[src/rtl/matrix_pkg.sv]
// Shared definitions for the serial matrix encoder and its front-end arbiter.
//   NUMBER_BITS_DEFAULT : default width of one signed matrix element part
//   matrix_t            : 2x2 complex matrix, indexed [row][col][re/im]
//   arb_state_e         : arbiter FSM states
//   rr_wrap_inc         : (value + step) mod n, for operands already below n
package matrix_pkg;

  localparam int unsigned NUMBER_BITS_DEFAULT = 37;

  typedef logic signed [NUMBER_BITS_DEFAULT-1:0] matrix_t [0:1][0:1][0:1];

  typedef enum logic [1:0] {
    ARB_IDLE  = 2'd0,
    ARB_ISSUE = 2'd1,
    ARB_BUSY  = 2'd2,
    ARB_DONE  = 2'd3
  } arb_state_e;

  // value and step are both below n, so one conditional subtract is enough.
  function automatic int unsigned rr_wrap_inc(input int unsigned value,
                                              input int unsigned step,
                                              input int unsigned n);
    int unsigned sum;
    sum = value + step;
    if (sum >= n) sum = sum - n;
    return sum;
  endfunction

endpackage

[src/rtl/rr_priority_picker.sv]
// Combinational round-robin picker.
//   req    : request vector, one bit per requester
//   last   : index of the most recent winner; search starts at last+1
//   valid  : at least one request is present
//   winner : index of the first set request found circularly from last+1
module rr_priority_picker
  import matrix_pkg::*;
#(
  parameter  int unsigned N  = 4,
  localparam int unsigned LW = $clog2(N)
) (
  input  logic [N-1:0]  req,
  input  logic [LW-1:0] last,
  output logic          valid,
  output logic [LW-1:0] winner
);

  always_comb begin
    valid  = 1'b0;
    winner = '0;
    // off walks the circular distance from last; inner loop keeps every
    // req index a constant so no variable-width bit select is needed.
    for (int unsigned off = 1; off <= N; off++) begin
      for (int unsigned i = 0; i < N; i++) begin
        if (!valid && req[i] &&
            (rr_wrap_inc(32'(last), off % N, N) == i)) begin
          valid  = 1'b1;
          winner = LW'(i);
        end
      end
    end
  end

endmodule

[src/rtl/serial_encoder_arbiter.sv]
// Round-robin front end that shares one serial_matrix_encoder between
// NUM_REQUESTERS matrix producers.
//   clk           : rising-edge clock
//   reset         : asynchronous active-low reset
//   req           : per-requester request level, held until its done
//   matrix_in     : per-requester 2x2 complex matrix [req][row][col][re/im]
//   grant         : one-hot owner of the encoder, zero when idle
//   done          : one-cycle pulse to the owner once its matrix has left
//   busy          : registered, high whenever the FSM is not idle
//   enc_matrix    : latched matrix presented to the encoder
//   enc_ready     : start strobe to the encoder
//   enc_available : encoder idle / able to accept
module serial_encoder_arbiter
  import matrix_pkg::*;
#(
  parameter int unsigned NUMBER_BITS    = NUMBER_BITS_DEFAULT,
  parameter int unsigned NUM_REQUESTERS = 4
) (
  input  logic                          clk,
  input  logic                          reset,
  input  logic [NUM_REQUESTERS-1:0]     req,
  input  logic signed [NUMBER_BITS-1:0] matrix_in [NUM_REQUESTERS][0:1][0:1][0:1],
  output logic [NUM_REQUESTERS-1:0]     grant,
  output logic [NUM_REQUESTERS-1:0]     done,
  output logic                          busy,
  output logic signed [NUMBER_BITS-1:0] enc_matrix [0:1][0:1][0:1],
  output logic                          enc_ready,
  input  logic                          enc_available
);

  localparam int unsigned LW = $clog2(NUM_REQUESTERS);

  arb_state_e                    state_q;
  logic [NUM_REQUESTERS-1:0]     grant_q;
  logic [NUM_REQUESTERS-1:0]     done_q;
  logic                          busy_q;
  logic [LW-1:0]                 last_q;
  logic signed [NUMBER_BITS-1:0] enc_matrix_q [0:1][0:1][0:1];

  logic                          pick_valid;
  logic [LW-1:0]                 pick_idx;
  logic [NUM_REQUESTERS-1:0]     grant_d;

  rr_priority_picker #(
    .N (NUM_REQUESTERS)
  ) u_picker (
    .req    (req),
    .last   (last_q),
    .valid  (pick_valid),
    .winner (pick_idx)
  );

  always_comb begin
    grant_d = NUM_REQUESTERS'(1) << pick_idx;
  end

  // The matrix register is written only on the IDLE->ISSUE edge, so the
  // encoder can read cells from it at any point of its serialization.
  always_ff @(posedge clk or negedge reset) begin
    if (!reset) begin
      state_q      <= ARB_IDLE;
      grant_q      <= '0;
      done_q       <= '0;
      busy_q       <= 1'b0;
      last_q       <= LW'(NUM_REQUESTERS - 1);
      enc_matrix_q <= '{default: '0};
    end else begin
      done_q <= '0;
      case (state_q)
        ARB_IDLE: begin
          if (pick_valid) begin
            state_q      <= ARB_ISSUE;
            grant_q      <= grant_d;
            last_q       <= pick_idx;
            busy_q       <= 1'b1;
            enc_matrix_q <= matrix_in[pick_idx];
          end
        end
        ARB_ISSUE: begin
          if (!enc_available) state_q <= ARB_BUSY;
        end
        ARB_BUSY: begin
          if (enc_available) begin
            state_q <= ARB_DONE;
            done_q  <= grant_q;
          end
        end
        ARB_DONE: begin
          state_q <= ARB_IDLE;
          grant_q <= '0;
          busy_q  <= 1'b0;
        end
        default: begin
          state_q <= ARB_IDLE;
          grant_q <= '0;
          busy_q  <= 1'b0;
        end
      endcase
    end
  end

  // Combinational so the strobe falls in the same cycle the encoder
  // drops available after accepting; it never sees a second start.
  assign enc_ready  = (state_q == ARB_ISSUE) && enc_available;
  assign grant      = grant_q;
  assign done       = done_q;
  assign busy       = busy_q;
  assign enc_matrix = enc_matrix_q;

endmodule

[config.mk]
export PLATFORM = asap7
export DESIGN_NAME = serial_encoder_arbiter
export DESIGN_NICKNAME = d
export VERILOG_FILES = /design/src/rtl/matrix_pkg.sv /design/src/rtl/rr_priority_picker.sv /design/src/rtl/serial_encoder_arbiter.sv
export SDC_FILE = /design/constraint.sdc
export NUM_CORES = 1
export LEC_CHECK = 0
export BUFFER_PORTS_ARGS = -buffer_cell BUFx2_ASAP7_75t_R
export CORE_AREA = 2 2 49.5 49.7
export CORNER = TC
export CTS_BUF_LIST = BUFx8_ASAP7_75t_R
export CTS_CLUSTER_DIAMETER = 10
export DETAILED_ROUTE_END_ITERATION = 8
export DIE_AREA = 0 0 51.5 51.7
export PLACE_DENSITY = 0.49
export SYNTH_ARGS = -nofsm -noshare
export SYNTH_HDL_FRONTEND = slang
export SYNTH_HIERARCHICAL = 1
export SYNTH_MINIMUM_KEEP_SIZE = 0
export SYNTH_SLANG_ARGS = --single-unit
[constraint.sdc]
# times in ps, capacitances in fF
create_clock -name clk -period 350 [get_ports clk]
set_input_delay 35 -clock clk [delete_from_list [all_inputs] [get_ports clk]]
set_output_delay 35 -clock clk [all_outputs]
set_load 1 [all_outputs]
[asap7_excerpts/config.mk]
# From asap7/config.mk (excerpt)
# A value set with ?= is a default, which the design's own settings replace.
export DONT_USE_CELLS          = *x1p*_ASAP7* *xp*_ASAP7*
export DONT_USE_CELLS          += SDF* ICG*
export IO_PLACER_H             ?= M4
export IO_PLACER_V             ?= M5
export PLACE_DENSITY ?= 0.60
export MIN_ROUTING_LAYER       ?= M2
export MIN_CLK_ROUTING_LAYER   ?= M4
export MAX_ROUTING_LAYER       ?= M7
[asap7_excerpts/tech.lef]
# From asap7/lef/asap7_tech_1x_201209.lef (excerpt)
LAYER M1
  TYPE ROUTING ;
  DIRECTION VERTICAL ;
  PITCH 0.036 ;
  WIDTH 0.018 ;
END M1
LAYER M2
  TYPE ROUTING ;
  DIRECTION HORIZONTAL ;
  WIDTH 0.018 ;
  PITCH 0.045 0.036 ;
END M2
LAYER M3
  TYPE ROUTING ;
  DIRECTION VERTICAL ;
  PITCH 0.036 ;
  WIDTH 0.018 ;
END M3
LAYER M4
  TYPE ROUTING ;
  DIRECTION HORIZONTAL ;
  PITCH 0.048 ;
  WIDTH 0.024 ;
END M4
LAYER M5
  TYPE ROUTING ;
  DIRECTION VERTICAL ;
  PITCH 0.048 ;
  WIDTH 0.024 ;
END M5
LAYER M6
  TYPE ROUTING ;
  DIRECTION HORIZONTAL ;
  PITCH 0.064 ;
  WIDTH 0.032 ;
END M6
LAYER M7
  TYPE ROUTING ;
  DIRECTION VERTICAL ;
  PITCH 0.064 ;
  WIDTH 0.032 ;
  TYPE ROUTING ;
  DIRECTION VERTICAL ;
END M7
# From asap7/lef/asap7sc7p5t_28_R_1x_220121a.lef (excerpt)
SITE asap7sc7p5t
  CLASS CORE ;
  SIZE 0.054 BY 0.270 ;
END asap7sc7p5t
[asap7_excerpts/setRC.tcl]
# From asap7/setRC.tcl (excerpt)
# Resistance in kohm and capacitance in fF, per um of wire. Final timing uses extracted values instead.
set_layer_rc -layer M2 -resistance 4.62311E-02 -capacitance 1.84542E-01
set_layer_rc -layer M3 -resistance 3.63251E-02 -capacitance 1.53955E-01
set_layer_rc -layer M4 -resistance 2.03083E-02 -capacitance 1.89434E-01
set_layer_rc -layer M5 -resistance 1.93005E-02 -capacitance 1.71593E-01
set_layer_rc -layer M6 -resistance 1.18619E-02 -capacitance 1.76146E-01
set_layer_rc -layer M7 -resistance 1.25311E-02 -capacitance 1.47030E-01
set_wire_rc -signal -resistance 3.23151E-02 -capacitance 1.73323E-01
set_wire_rc -clock -resistance 5.13971E-02 -capacitance 1.44549E-01
[asap7_excerpts/cells.lib]
/* Excerpt of the cell library that the flow read, with its values unchanged. It holds, for a
   selection of cell families, the type with the most instances after synthesis (run 1). Some cells
   of the worst setup path after synthesis (run 1) are included. Delay tables are given for some
   arcs of that path. Where several tables fit an arc's edges, the slowest sets its delay; tables
   that set no delay on this path are left out. Units and nominal conditions, the same in each file,
   are given once. Other cells, attributes and tables are omitted. */
/* asap7/lib/NLDM/asap7sc7p5t_AO_RVT_TT_nldm_211120.lib.gz */
library (asap7sc7p5t_AO_RVT_TT_nldm_211120) {
  delay_model : table_lookup;
  capacitive_load_unit (1,ff);
  leakage_power_unit : "1pW";
  time_unit : "1ps";
  voltage_unit : "1V";
  nom_temperature : 25;
  nom_voltage : 0.7;
  operating_conditions (PVT_0P7V_25C) {
    process : 1;
    temperature : 25;
    voltage : 0.7;
  }
  lu_table_template (delay_template_7x7_x1) {
    variable_1 : input_net_transition;
    variable_2 : total_output_net_capacitance;
  }
  cell (AO211x2_ASAP7_75t_R) {
    area : 0.23328;
    leakage_power () {
      value : 187.765;
    }
    pin (Y) {
      direction : output;
      function : "(A1 * A2) + (B) + (C)";
    }
    pin (A1) {
      direction : input;
      capacitance : 0.904652;
    }
    pin (A2) {
      direction : input;
      capacitance : 0.85239;
    }
    pin (B) {
      direction : input;
      capacitance : 0.820134;
    }
    pin (C) {
      direction : input;
      capacitance : 0.859869;
    }
  }
  cell (AO21x2_ASAP7_75t_R) {
    area : 0.10206;
    pin (Y) {
      direction : output;
      function : "(A1 * A2) + (B)";
      timing () {
        related_pin : "B";
        timing_sense : positive_unate;
        timing_type : combinational;
        when : "(!A1 * A2)";
        cell_fall (delay_template_7x7_x1) {
          index_1 ("5, 10, 20, 40, 80, 160, 320");
          index_2 ("1.44, 2.88, 5.76, 11.52, 23.04, 46.08, 92.16");
          values ( \
            "25.3696, 28.8538, 34.6081, 44.69, 63.7281, 101.22, 175.987", \
            "26.6295, 30.1124, 35.8648, 45.9498, 64.9904, 102.484, 177.252", \
            "29.1894, 32.6963, 38.4512, 48.5355, 67.5817, 105.079, 179.854", \
            "34.1224, 37.5864, 43.2999, 53.4148, 72.4574, 109.941, 184.702", \
            "41.351, 45.0152, 50.9748, 61.3728, 80.532, 118.021, 192.775", \
            "52.1815, 56.1485, 62.4255, 72.9773, 92.2579, 129.884, 204.626", \
            "67.6085, 72.0037, 78.7969, 89.6165, 109.178, 146.751, 221.601" \
          );
        }
      }
    }
    pin (A1) {
      direction : input;
      capacitance : 0.556339;
    }
    pin (A2) {
      direction : input;
      capacitance : 0.5718;
    }
    pin (B) {
      direction : input;
      capacitance : 0.572446;
    }
  }
}
/* asap7/lib/NLDM/asap7sc7p5t_INVBUF_RVT_TT_nldm_220122.lib.gz */
library (asap7sc7p5t_INVBUF_RVT_TT_nldm_211120) {
  lu_table_template (delay_template_7x7_x1) {
    variable_1 : input_net_transition;
    variable_2 : total_output_net_capacitance;
  }
  cell (BUFx3_ASAP7_75t_R) {
    area : 0.08748;
    leakage_power () {
      value : 204.636;
    }
    pin (Y) {
      direction : output;
      function : "A";
    }
    pin (A) {
      direction : input;
      capacitance : 0.62959;
    }
  }
  cell (INVx1_ASAP7_75t_R) {
    area : 0.04374;
    leakage_power () {
      value : 51.1588;
    }
    pin (Y) {
      direction : output;
      function : "!A";
      timing () {
        related_pin : "A";
        timing_sense : negative_unate;
        timing_type : combinational;
        cell_rise (delay_template_7x7_x1) {
          index_1 ("5, 10, 20, 40, 80, 160, 320");
          index_2 ("0.72, 1.44, 2.88, 5.76, 11.52, 23.04, 46.08");
          values ( \
            "6.90715, 9.84125, 15.5755, 26.9756, 49.6911, 95.0852, 185.841", \
            "8.69936, 11.6159, 17.3129, 28.738, 51.4415, 96.774, 187.526", \
            "11.5932, 15.2686, 21.1646, 32.4575, 55.0418, 100.506, 191.151", \
            "15.6899, 20.6986, 28.2361, 39.9619, 62.513, 107.798, 198.791", \
            "21.0838, 28.1233, 38.7407, 54.3196, 77.9532, 123.03, 213.516", \
            "28.5652, 38.3047, 53.061, 74.7708, 106.1, 154.007, 243.749", \
            "38.8422, 52.0426, 72.259, 102.852, 146.785, 210.057, 305.864" \
          );
        }
      }
    }
    pin (A) {
      direction : input;
      capacitance : 0.619928;
    }
  }
}
/* asap7/lib/NLDM/asap7sc7p5t_SEQ_RVT_TT_nldm_220123.lib */
library (asap7sc7p5t_SEQ_RVT_TT_nldm_220123) {
  lu_table_template (delay_template_7x7) {
    variable_1 : input_net_transition;
    variable_2 : total_output_net_capacitance;
  }
  cell (DFFASRHQNx1_ASAP7_75t_R) {
    area : 0.37908;
    leakage_power () {
      value : 288.555;
    }
    pin (QN) {
      direction : output;
      function : "IQN";
      timing () {
        related_pin : "CLK";
        timing_sense : non_unate;
        timing_type : rising_edge;
        cell_fall (delay_template_7x7) {
          index_1 ("5, 10, 20, 40, 80, 160, 320");
          index_2 ("0.72, 1.44, 2.88, 5.76, 11.52, 23.04, 46.08");
          values ( \
            "52.3163, 58.133, 67.2161, 80.6453, 102.26, 141.037, 216.121", \
            "54.0278, 59.8579, 68.9454, 82.3745, 103.994, 142.767, 217.848", \
            "57.3852, 63.2169, 72.3062, 85.7377, 107.359, 146.133, 221.215", \
            "63.0432, 68.8819, 77.9739, 91.4094, 113.046, 151.79, 226.828", \
            "71.2421, 77.1001, 86.1947, 99.6339, 121.274, 160.028, 235.072", \
            "82.509, 88.3227, 97.4044, 110.844, 132.466, 171.227, 246.26", \
            "97.6352, 103.419, 112.47, 125.896, 147.549, 186.348, 261.403" \
          );
        }
      }
    }
    pin (CLK) {
      direction : input;
      capacitance : 0.462899;
    }
    pin (D) {
      direction : input;
      capacitance : 0.561679;
    }
    pin (RESETN) {
      direction : input;
      capacitance : 0.73979;
    }
    pin (SETN) {
      direction : input;
      capacitance : 1.07945;
    }
    ff (IQN,IQNN) {
      clear : "!SETN";
      clocked_on : "CLK";
      next_state : "!D";
      preset : "!RESETN";
    }
  }
}
/* asap7/lib/NLDM/asap7sc7p5t_SIMPLE_RVT_TT_nldm_211120.lib.gz */
library (asap7sc7p5t_SIMPLE_RVT_TT_nldm_211120) {
  cell (AND2x2_ASAP7_75t_R) {
    area : 0.08748;
    leakage_power () {
      value : 149.786;
    }
    pin (Y) {
      direction : output;
      function : "(A * B)";
    }
    pin (A) {
      direction : input;
      capacitance : 0.483326;
    }
    pin (B) {
      direction : input;
      capacitance : 0.526322;
    }
  }
}
Use of the excerpt's cells after synthesis (run 1)
Instances and area: AND2x2 (number 894, total area 78.207 µm²); AO211x2 (number 592, total area 138.102 µm²); INVx1 (number 312, total area 13.647 µm²); DFFASRHQNx1 (number 309, total area 117.136 µm²); BUFx3 (number 110, total area 9.623 µm²); AO21x2 (number 1, total area 0.102 µm²); other types (21) (number 478, total area 87.786 µm²); all cells (number 2696, total area 444.603 µm²).

Cell delays on the worst setup path before layout (run 1)
OpenSTA, ideal clock, no wires.

Path type: reg-to-reg. Clock arrival at the launching flip-flop: 0.0 ps.

Arcs: DFFASRHQNx1 (arc CLK to QN, transitions rise to fall, slew at the input 0.0 ps, load capacitance 0.62 fF, cell delay 49.8 ps); INVx1 (arc A to Y, transitions fall to rise, slew at the input 20.3 ps, load capacitance 2.29 fF, cell delay 18.8 ps); INVx2 (arc A to Y, transitions rise to fall, slew at the input 24.5 ps, load capacitance 1.28 fF, cell delay 9.9 ps); AO22x1 (arc A1 to Y, transitions fall to fall, slew at the input 10.2 ps, load capacitance 0.44 fF, cell delay 25.4 ps); AO32x1 (arc B1 to Y, transitions fall to fall, slew at the input 9.5 ps, load capacitance 0.57 fF, cell delay 28.7 ps); AO21x2 (arc B to Y, transitions fall to fall, slew at the input 11.0 ps, load capacitance 1.20 fF, cell delay 26.3 ps); BUFx6f (arc A to Y, transitions fall to fall, slew at the input 10.6 ps, load capacitance 11.99 fF, cell delay 24.2 ps); INVx8 (arc A to Y, transitions fall to rise, slew at the input 18.3 ps, load capacitance 11.03 fF, cell delay 14.3 ps); BUFx12f (arc A to Y, transitions rise to rise, slew at the input 17.2 ps, load capacitance 6.30 fF, cell delay 19.5 ps); BUFx3 (arc A to Y, transitions rise to rise, slew at the input 9.9 ps, load capacitance 8.90 fF, cell delay 28.0 ps); AO211x2 (arc A1 to Y, transitions rise to rise, slew at the input 30.0 ps, load capacitance 1.03 fF, cell delay 33.7 ps); AO31x2 (arc A2 to Y, transitions rise to rise, slew at the input 11.7 ps, load capacitance 0.56 fF, cell delay 20.4 ps).

Arrival: 298.9 ps. Required time: 331.0 ps. Setup slack: 32.1 ps.

==> results of run 1 <==
==> worst max-delay path: cells and delay by family, from the launching register on <==
family,cells,cell delay (ps)
buffers and inverters,6,149
flip-flops,1,58
AO/OA/AOI/OAI,3,90
AND/OR/NAND/NOR,2,52
==> flip-flops by register name (all words and copies together), names as in the netlist <==
signal / cells
state_q: 2
done: 4
last_q: 2
grant: 4
enc_matrix: 296
busy: 1
==> per-layer routing <==
| metal | vias to the layer above | routed length, um | GRT usage |
|---|---|---|---|
| M7 | - | 0 | 0 |
| M6 | 0 | 12 | 0 |
| M5 | 10 | 1980 | 0.05405 |
| M4 | 1012 | 3390 | 0.07382 |
| M3 | 3908 | 11110 | 0.1922 |
| M2 | 25220 | 9126 | 0.2072 |
| M1 | 16370 | - | - |
==> cells in the mapped netlist (all sizes together) <==
cell,count
AND2,894
AND3,3
AO21,4
AO211,592
AO22,2
AO221,1
AO31,296
AO32,5
BUF,264
DFFASRHQN,309
INV,316
NAND3,1
OA21,1
OA211,1
OAI21,1
OR2,1
OR3,4
TIEHI,1
==> metrics by stage <==
step | cells | setup TNS, ps | power (mW) | utilization
after global routing | 6836 | -7403 | 11.96 | 0.3277
after global placement | 4867 | -3085 | 9.676 | 0.2571
after CTS | 5962 | -941.2 | 11.20 | 0.2972
after detailed placement | 4867 | -1924 | 9.702 | 0.2571
after floorplan | 3004 | 0 | 7.843 | -
final | 6836 | -4136 | 11.59 | 0.3277
==> cell families (layout without fill, tap and decap cells) <==
kind of cell,count (synthesis),count (layout)
AOI/OAI and AO/OA,903,903
DFF,309,309
other,1,309
buffers and inverters,580,3971
and+or+nand+nor,903,903
==> power by group <==
group / internal [mW] / switching (mW) / total, mW
sequential: 1.82 / 0.155 / 1.97
clock: 0.608 / 0.490 / 1.10
combinational: 4.46 / 4.06 / 8.52
==> layout make-up <==
| class | count | share of cell area |
|---|---|---|
| Inverter | 316 | 0.01967 |
| Clock buffer | 61 | 0.01446 |
| Tie cell | 309 | 0.01831 |
| Multi-Input combinational cell | 1806 | 0.3907 |
| Tap cell | 441 | 0.01742 |
| Timing Repair inverter | 1 | 0.0001382 |
| Sequential cell | 309 | 0.1587 |
| Clock inverter | 27 | 0.002232 |
| Timing Repair Buffer | 3566 | 0.3785 |
==> timing repair <==
item / in CTS / in global routing
hold buffers: 994 / 839
endpoints found under the hold margin: 351 / 296
gates cloned: 7 / 12
gates resized for setup: 71 / 67
pin swaps: 62 / 59
setup buffers: 9 / 23
endpoints found under the setup margin: 272 / 296
==> worst min path at each step <==
stage	depth (start not counted)	start	slack, ps	end
final	4	matrix_in[778]	8	enc_matrix[186]$_DFFE_PN0P_
after floorplan	0	reset	8	last_q[0]$_DFFE_PN1P_
after global routing	5	matrix_in[46]	-0.5	enc_matrix[46]$_DFFE_PN0P_
after detailed placement	1	reset	42	enc_matrix[163]$_DFFE_PN0P_
after CTS	3	matrix_in[604]	-27	enc_matrix[12]$_DFFE_PN0P_
after global placement	1	reset	41	enc_matrix[163]$_DFFE_PN0P_
==> flow_summary.yaml, run 1 <==
outcome:
  outcome: "finished with violations"
  violations: "negative setup slack"
logic_synthesis:
  synth_area_per_cell_sq_um: 0.1649
  yosysWarnings: 33
  synthDistinctLibCells: 27
  synth-adder-area-share: 0
  synth_xor_area_frac: 0
  syn_area_sq_um: 444.6
  synth-seq-cells: 309
  yosys.area.top_type: "AO211x2"
  synth_comb_area_leader: "compound AO/OA/AOI/OAI gates"
  synth-seq-area-share: 0.2635
  netlist_instances: 2696
  yosys.area_share.simple: 0.1778
  synthTopCellsByArea: "AO211x2, DFFASRHQNx1, AND2x2"
  synth-compound-area-share: 0.4698
  synth_top_area_share: 0.3106
clock_tree:
  cts-root-buf: "BUFx8"
  cts.sinks: 309
  clk_path_buf_depth: 3
  ctsHtreeMaxLevel: 2
  clock_latency_ps: 95
  cts_buffers: 49
  cts.clk_slew.worst_paths_ps: 15
  cts_tree: "done"
die:
  fp.dieH_um: 51.70
  die_area_sq_um: 2663
  core_area_sq_um: 2253
  start_util: 0.1973
  fp-row-count: 176
  boundaryPins: 1497
  die_w_um: 51.50
setup_path:
  cp-start-kind: "flip-flop"
  r2r_setup_slack_ps: -29
  required_ps: 438
  cpMaxStageDelayCell: "DFFASRHQNx1"
  crit_end: "enc_matrix[210]$_DFFE_PN0P_"
  reg2reg_depth: 11
  cp_max_fo: 13
  cp-startpoint: "last_q[0]$_DFFE_PN1P_"
  r2r_end: "enc_matrix[210]$_DFFE_PN0P_"
  crit_top_cell: "BUFx6f"
  timing.rr.start: "last_q[0]$_DFFE_PN1P_"
  path_cells: "INVx2, BUFx3, OR3x1, OA211x2, BUFx6f, BUFx12f, BUFx6f, BUFx4, AND2x2, AO211x2, AO31x2"
  worstSetupPathType: "reg2reg"
  end_kind: "flip-flop"
  slowest_delay_ps: 58
  arrival_ps: 467
grt:
  grt_max_degree: 60
  grt_pass1_vias: 38230
  grt_pass1_wl_um: 32110
  grtUsageTotal: 0.1062
  gr-total-overflow: 0
sta:
  relSlewSlack: 0.4879
  setup_ws_ps: -29.24
  holdWs_ps: 8.206
  fmax_ghz: 2.637
  period_share: 1.084
  rsz0062_at_grt: "true"
  slew_violations: 0
  worstMarginPinSlew_ps: 163.9
  hold_viol_final: 0
  fin_crit_ps: 379.2
  setup_viol: 287
  clock_skew_ps: 5.413
cells_and_area:
  multi_input_area_sq_um: 288.4
  drive_above_1_share: 0.8499
  layout_commonest_cell: "BUFx2"
  mostFrequentLayoutCells: "BUFx2, AND2x2, AO211x2"
  fillers: 9983
  design_area_sq_um: 738.3
  nets: 7549
  insertedDiodeCount: 0
  area_growth_pct: 66.05
  regArea_sq_um: 117.1
pwr:
  p_per_area_nw_per_um2: 15700
  p_leak_nw: 549.2
  peakVddDrop_mv: 5.260
placement:
  portBuffers: 1496
  place_area_sq_um: 579.2
  hpwl_um: 20760
  gp_congestion: 0.6262
  place_ws_ps: -18.52
drt:
  postRouteAntennaNets: 0
  wl_per_cell_um: 3.747
  firstDrtPassIters: 5
  routed_wl_um: 25620
  viasPerCell: 6.805
  drtIter0Drc: 636
  drcViolationCount: 0
  vias: 46520
min_path:
  hold_class: "in2reg"
job:
  maxCapViolCount: 0
Power figures use the tool's default switching activity.
==> run 2: changes to the inputs <==
--- a/config.mk
+++ b/config.mk
@@ -6,13 +6,13 @@
 export NUM_CORES = 1
 export LEC_CHECK = 0
 export BUFFER_PORTS_ARGS = -buffer_cell BUFx2_ASAP7_75t_R
-export CORE_AREA = 2 2 49.5 49.7
+export CORE_AREA = 2 2 48.9 49.1
 export CORNER = TC
 export CTS_BUF_LIST = BUFx8_ASAP7_75t_R
 export CTS_CLUSTER_DIAMETER = 10
 export DETAILED_ROUTE_END_ITERATION = 8
-export DIE_AREA = 0 0 51.5 51.7
-export PLACE_DENSITY = 0.49
+export DIE_AREA = 0 0 50.9 51.1
+export PLACE_DENSITY = 0.5
 export SYNTH_ARGS = -nofsm -noshare
 export SYNTH_HDL_FRONTEND = slang
 export SYNTH_HIERARCHICAL = 1
==> flow_summary.yaml, run 2 (synthesized netlist as in run 1, its figures left out) <==
placement:
  hpwl_um: 20720
  place_ws_ps: -13.36
  portBuffers: 1496
  gp_congestion: 0.6382
drt:
  wl_m2_um: 9065
  drtIter0Drc: 468
  wl_m4_um: 3472
  routed_wl_um: 25670
  postRouteAntennaNets: 0
  wl_per_cell_um: 3.767
  drcViolationCount: 0
  firstDrtPassIters: 4
  viasPerCell: 6.819
  vias: 46480
  dr_wl_m3_um: 11000
setup_path:
  path_cells: "INVx2, INVx2, AO22x1, AO32x1, AO21x2, BUFx3, BUFx10, AND2x4, AO211x2, AO31x2"
  cpMaxStageDelayCell: "DFFASRHQNx1"
  crit_top_cell: "INVx2"
  cp-start-kind: "flip-flop"
  end_kind: "flip-flop"
  worstSetupPathType: "reg2reg"
  slowest_delay_ps: 60
  cp_max_fo: 45
  arrival_ps: 467
  required_ps: 439
sta:
  setup_viol: 265
  hold_viol_final: 0
  relSlewSlack: 0.5600
  finalSetupTns_ps: -2333
  slew_violations: 0
  clock_skew_ps: 6.141
  fmax_ghz: 2.641
  period_share: 1.082
  worstMarginPinSlew_ps: 140.8
  setup_ws_ps: -28.59
  holdWs_ps: 7.716
  fin_crit_ps: 378.6
  rsz0062_at_grt: "true"
cells_and_area:
  regArea_sq_um: 117.1
  nets: 7536
  multi_input_area_sq_um: 288.7
  insertedDiodeCount: 0
  drive_above_1_share: 0.8490
  largest_reg_flops: 296
  layout_commonest_cell: "BUFx2"
  fillers: 9743
  mostFrequentLayoutCells: "BUFx2, AND2x2, AO211x2"
  area_growth_pct: 65.94
pwr:
  peakVddDrop_mv: 4.676
  p_leak_nw: 549.5
  pwr-share-clk: 0.095
  p_sw_frac: 0.4057
  p_per_area_nw_per_um2: 15750
  power_mw: 11.62
  p_seq_frac: 0.170
  p_int_mw: 6.905
  switchingPower_mw: 4.714
  combPwrFrac: 0.735
die:
  die_area_sq_um: 2601
  core_area_sq_um: 2187
  fp.dieH_um: 51.10
  boundaryPins: 1497
  start_util: 0.2033
  fp-row-count: 173
  die_w_um: 50.90
grt:
  gr-total-overflow: 0
  grt_pass1_vias: 38110
  grt_max_degree: 59
  grt_pass1_wl_um: 32100
  grtUsageTotal: 0.1089
clock_tree:
  cts-root-buf: "BUFx8"
  cts_buffers: 48
  clk_path_buf_depth: 3
  clock_latency_ps: 95
  cts_tree: "done"
  cts.sinks: 309
  cts.clk_slew.worst_paths_ps: 15
  ctsHtreeMaxLevel: 2
job:
  maxCapViolCount: 0
outcome:
  violations: "negative setup slack"
  outcome: "finished with violations"
min_path:
  hold_class: "in2reg"
==> run 2: repair_timing <==
| item | CTS | global route |
|---|---|---|
| endpoints found under the hold margin | 570 | 296 |
| setup buffers | 6 | 17 |
| gates cloned | 7 | 11 |
| gates resized for setup | 55 | 87 |
| setup endpoints to repair | 229 | 296 |
| pin swaps | 58 | 110 |
| hold buffers | 994 | 833 |
==> run 2: worst max-delay path: cells and delay by family (launching register included) <==
| family | cells | cell delay [ps] |
|---|---|---|
| flops | 1 | 60 |
| buf+inv | 4 | 92 |
| compound gates | 5 | 136 |
| simple gates | 1 | 43 |
==> run 2: area by class of cell <==
class	count	area share
clock buffer	63	0.01494
clock inverter	25	0.001937
inverter	316	0.01962
multi-input combinational	1806	0.3914
sequential	309	0.1588
tap	433	0.01711
tie	309	0.01832
timing repair buffer	3553	0.3775
timing repair inverter	2	0.0004545
==> run 2: power by group through the flow <==
stage	combinational (mW)	clock, mW	sequential [mW]
finish	8.54	1.10	1.97
global placement	7.69	0	1.99
global route	8.84	1.16	1.99
CTS	8.12	1.11	1.97
detailed placement	7.71	0	1.99
floorplan	5.87	0	1.97
==> run 2: final timing paths <==
check,startpoint,to,slack (ps),depth (start not counted)
worst min register to register,busy$_DFFE_PN0P_,busy$_DFFE_PN0P_,71,2
worst min-delay path,matrix_in[570],enc_matrix[274]$_DFFE_PN0P_,8,4
worst max-delay path,last_q[0]$_DFFE_PN1P_,enc_matrix[183]$_DFFE_PN0P_,-29,10
max in group asynchronous,reset,enc_matrix[41]$_DFFE_PN0P_,227,5
worst max register to register,last_q[0]$_DFFE_PN1P_,enc_matrix[183]$_DFFE_PN0P_,-29,10
min in group asynchronous,reset,enc_matrix[251]$_DFFE_PN0P_,19,4
==> run 2: per-layer routing <==
layer  share of wire  vias to the layer above  global-route usage
M1                 -                    16350                   -
M2              0.35                    25260              0.2158
M3              0.43                     3883              0.1896
M4              0.14                      976             0.07231
M5             0.083                       10             0.06478
M6           0.00012                        0                   0
M7                 0                        -                   0
==> run 2: through the flow <==
step	instance area, sq um	instances	util
6_report	737.8	6816	0.3374
5_1_grt	737.8	6816	0.3374
4_1_cts	669.3	5957	0.3061
3_5_place_dp	579.1	4863	0.2648
3_3_place_gp	579.1	4863	0.2648
2_1_floorplan	458.1	3004	-
==> run 3: changes to the inputs <==
--- a/config.mk
+++ b/config.mk
@@ -13,6 +13,7 @@
 export DETAILED_ROUTE_END_ITERATION = 8
 export DIE_AREA = 0 0 50.9 51.1
 export PLACE_DENSITY = 0.5
+export RECOVER_POWER = 50
 export SYNTH_ARGS = -nofsm -noshare
 export SYNTH_HDL_FRONTEND = slang
 export SYNTH_HIERARCHICAL = 1
==> flow_summary.yaml, run 3 (synthesized netlist as in run 1, its figures left out) <==
drt:
  routed_wl_um: 25680
  viasPerCell: 6.817
  drcViolationCount: 0
  drtIter0Drc: 507
  dr_wl_m3_um: 11010
  wl_m2_um: 9059
  vias: 46460
  wl_per_cell_um: 3.768
  wl_m4_um: 3475
  postRouteAntennaNets: 0
  firstDrtPassIters: 4
setup_path:
  cpMaxStageDelayCell: "DFFASRHQNx1"
  arrival_ps: 468
  path_cells: "INVx2, INVx2, AO22x1, AO32x1, AO21x2, BUFx3, BUFx10, AND2x4, AO211x2, AO31x2"
  end_kind: "flip-flop"
  r2r_setup_slack_ps: -29
  crit_buf_inv: 4
  reg2reg_depth: 10
  crit_top_cell: "INVx2"
  worstSetupPathType: "reg2reg"
  slowest_delay_ps: 60
  timing.rr.start: "last_q[0]$_DFFE_PN1P_"
  cp_max_fo: 45
  required_ps: 439
  cp-start-kind: "flip-flop"
  r2r_end: "enc_matrix[183]$_DFFE_PN0P_"
  crit_family: "compound AO/OA/AOI/OAI gates"
grt:
  grt_pass1_vias: 38110
  grt_max_degree: 59
  grt_pass1_wl_um: 32100
  grtUsageTotal: 0.1089
  gr-total-overflow: 0
sta:
  clock_skew_ps: 6.357
  relSlewSlack: 0.04123
  rsz0062_at_grt: "true"
  fmax_ghz: 2.638
  slew_violations: 0
  setup_viol: 262
  holdWs_ps: 7.756
  finalSetupTns_ps: -2275
  hold_viol_final: 0
  period_share: 1.083
  worstMarginPinSlew_ps: 306.8
  fin_crit_ps: 379.1
  setup_ws_ps: -29.07
cells_and_area:
  mostFrequentLayoutCells: "BUFx2, AND2x2, AO211x2"
  drive_above_1_share: 0.8490
  largest_reg_flops: 296
  fillers: 9754
  regArea_sq_um: 117.1
  insertedDiodeCount: 0
  area_growth_pct: 65.83
  layout_commonest_cell: "BUFx2"
  multi_input_area_sq_um: 288.7
  design_area_sq_um: 737.3
  nets: 7536
die:
  die_w_um: 50.90
  start_util: 0.2033
  boundaryPins: 1497
  fp-row-count: 173
  fp.dieH_um: 51.10
  die_area_sq_um: 2601
  core_area_sq_um: 2187
placement:
  portBuffers: 1496
  hpwl_um: 20720
  place_area_sq_um: 579.1
  gp_congestion: 0.6382
min_path:
  min_from: "matrix_in[596]"
  hold_class: "in2reg"
  holdPathEnd: "enc_matrix[4]$_DFFE_PN0P_"
  whs_path_depth: 4
outcome:
  outcome: "finished with violations"
  violations: "negative setup slack"
clock_tree:
  cts_tree: "done"
  cts.clk_slew.worst_paths_ps: 15
  cts-root-buf: "BUFx8"
  ctsHtreeMaxLevel: 2
  cts_buffers: 48
  clk_path_buf_depth: 3
  cts.sinks: 309
  clock_latency_ps: 95
pwr:
  p_per_area_nw_per_um2: 15760
  power_mw: 11.62
  peakVddDrop_mv: 4.679
  p_leak_nw: 548.5
job:
  maxCapViolCount: 0
## run 3: cell count changes in the layout (fill, tap and decap cells not counted)
| cell | change |
|---|---|
| BUFx6f | -2 |
| BUFx3 | -8 |
| BUFx10 | -1 |
| BUFx2 | +12 |
| BUFx8 | -1 |
## run 3: routing by layer
layer | GRT usage | share of wire
M7 | 0 | 0
M6 | 0 | 0.00012
M5 | 0.06478 | 0.083
M4 | 0.07231 | 0.14
M3 | 0.1896 | 0.43
M2 | 0.2158 | 0.35
## run 3: timing repair
item | CTS | global route
gates cloned | 7 | 11
pin swaps | 58 | 110
resized for setup | 55 | 87
setup buffers | 6 | 17
endpoints found under the hold margin | 570 | 296
endpoints found under the setup margin | 229 | 296
hold buffers | 994 | 833
## run 3: tightest hold or removal path, cell delays in order
cell     delay [ps]
BUFx2            17
BUFx2            22
AO211x2          25
AO31x2           18
## run 3: area by class of cell
class / count / area share
tie cells: 309 / 0.01833
flip-flops and latches: 309 / 0.1589
clock buffers: 63 / 0.01495
clock inverters: 25 / 0.001938
inverters: 316 / 0.01964
repair inverters: 2 / 0.0004548
repair buffers: 3553 / 0.3771
multi-input cells: 1806 / 0.3916
well taps: 433 / 0.01713
## run 3: worst max-delay path by stage
stage | start | endpoint | depth (start not counted)
floorplan | last_q[0]$_DFFE_PN1P_ | enc_matrix[0]$_DFFE_PN0P_ | 11
global placement | last_q[0]$_DFFE_PN1P_ | enc_matrix[295]$_DFFE_PN0P_ | 11
detailed placement | last_q[0]$_DFFE_PN1P_ | enc_matrix[221]$_DFFE_PN0P_ | 10
CTS | last_q[0]$_DFFE_PN1P_ | enc_matrix[22]$_DFFE_PN0P_ | 11
global route | last_q[0]$_DFFE_PN1P_ | enc_matrix[183]$_DFFE_PN0P_ | 10
finish | last_q[0]$_DFFE_PN1P_ | enc_matrix[183]$_DFFE_PN0P_ | 10
## run 3: power by group
part,switching (mW),internal (mW)
Combinational,4.08,4.46
Clock,0.481,0.623
Sequential,0.156,1.82
## run 3: through the flow
stage / std cells / utilization / setup slack (ps)
after floorplan: 3004 / - / 32.06
final: 6816 / 0.3371 / -29.07
after global routing: 6816 / 0.3371 / -42.04
after global placement: 4863 / 0.2648 / -24.90
after detailed placement: 4863 / 0.2648 / -13.36
after CTS: 5957 / 0.3061 / -10.12
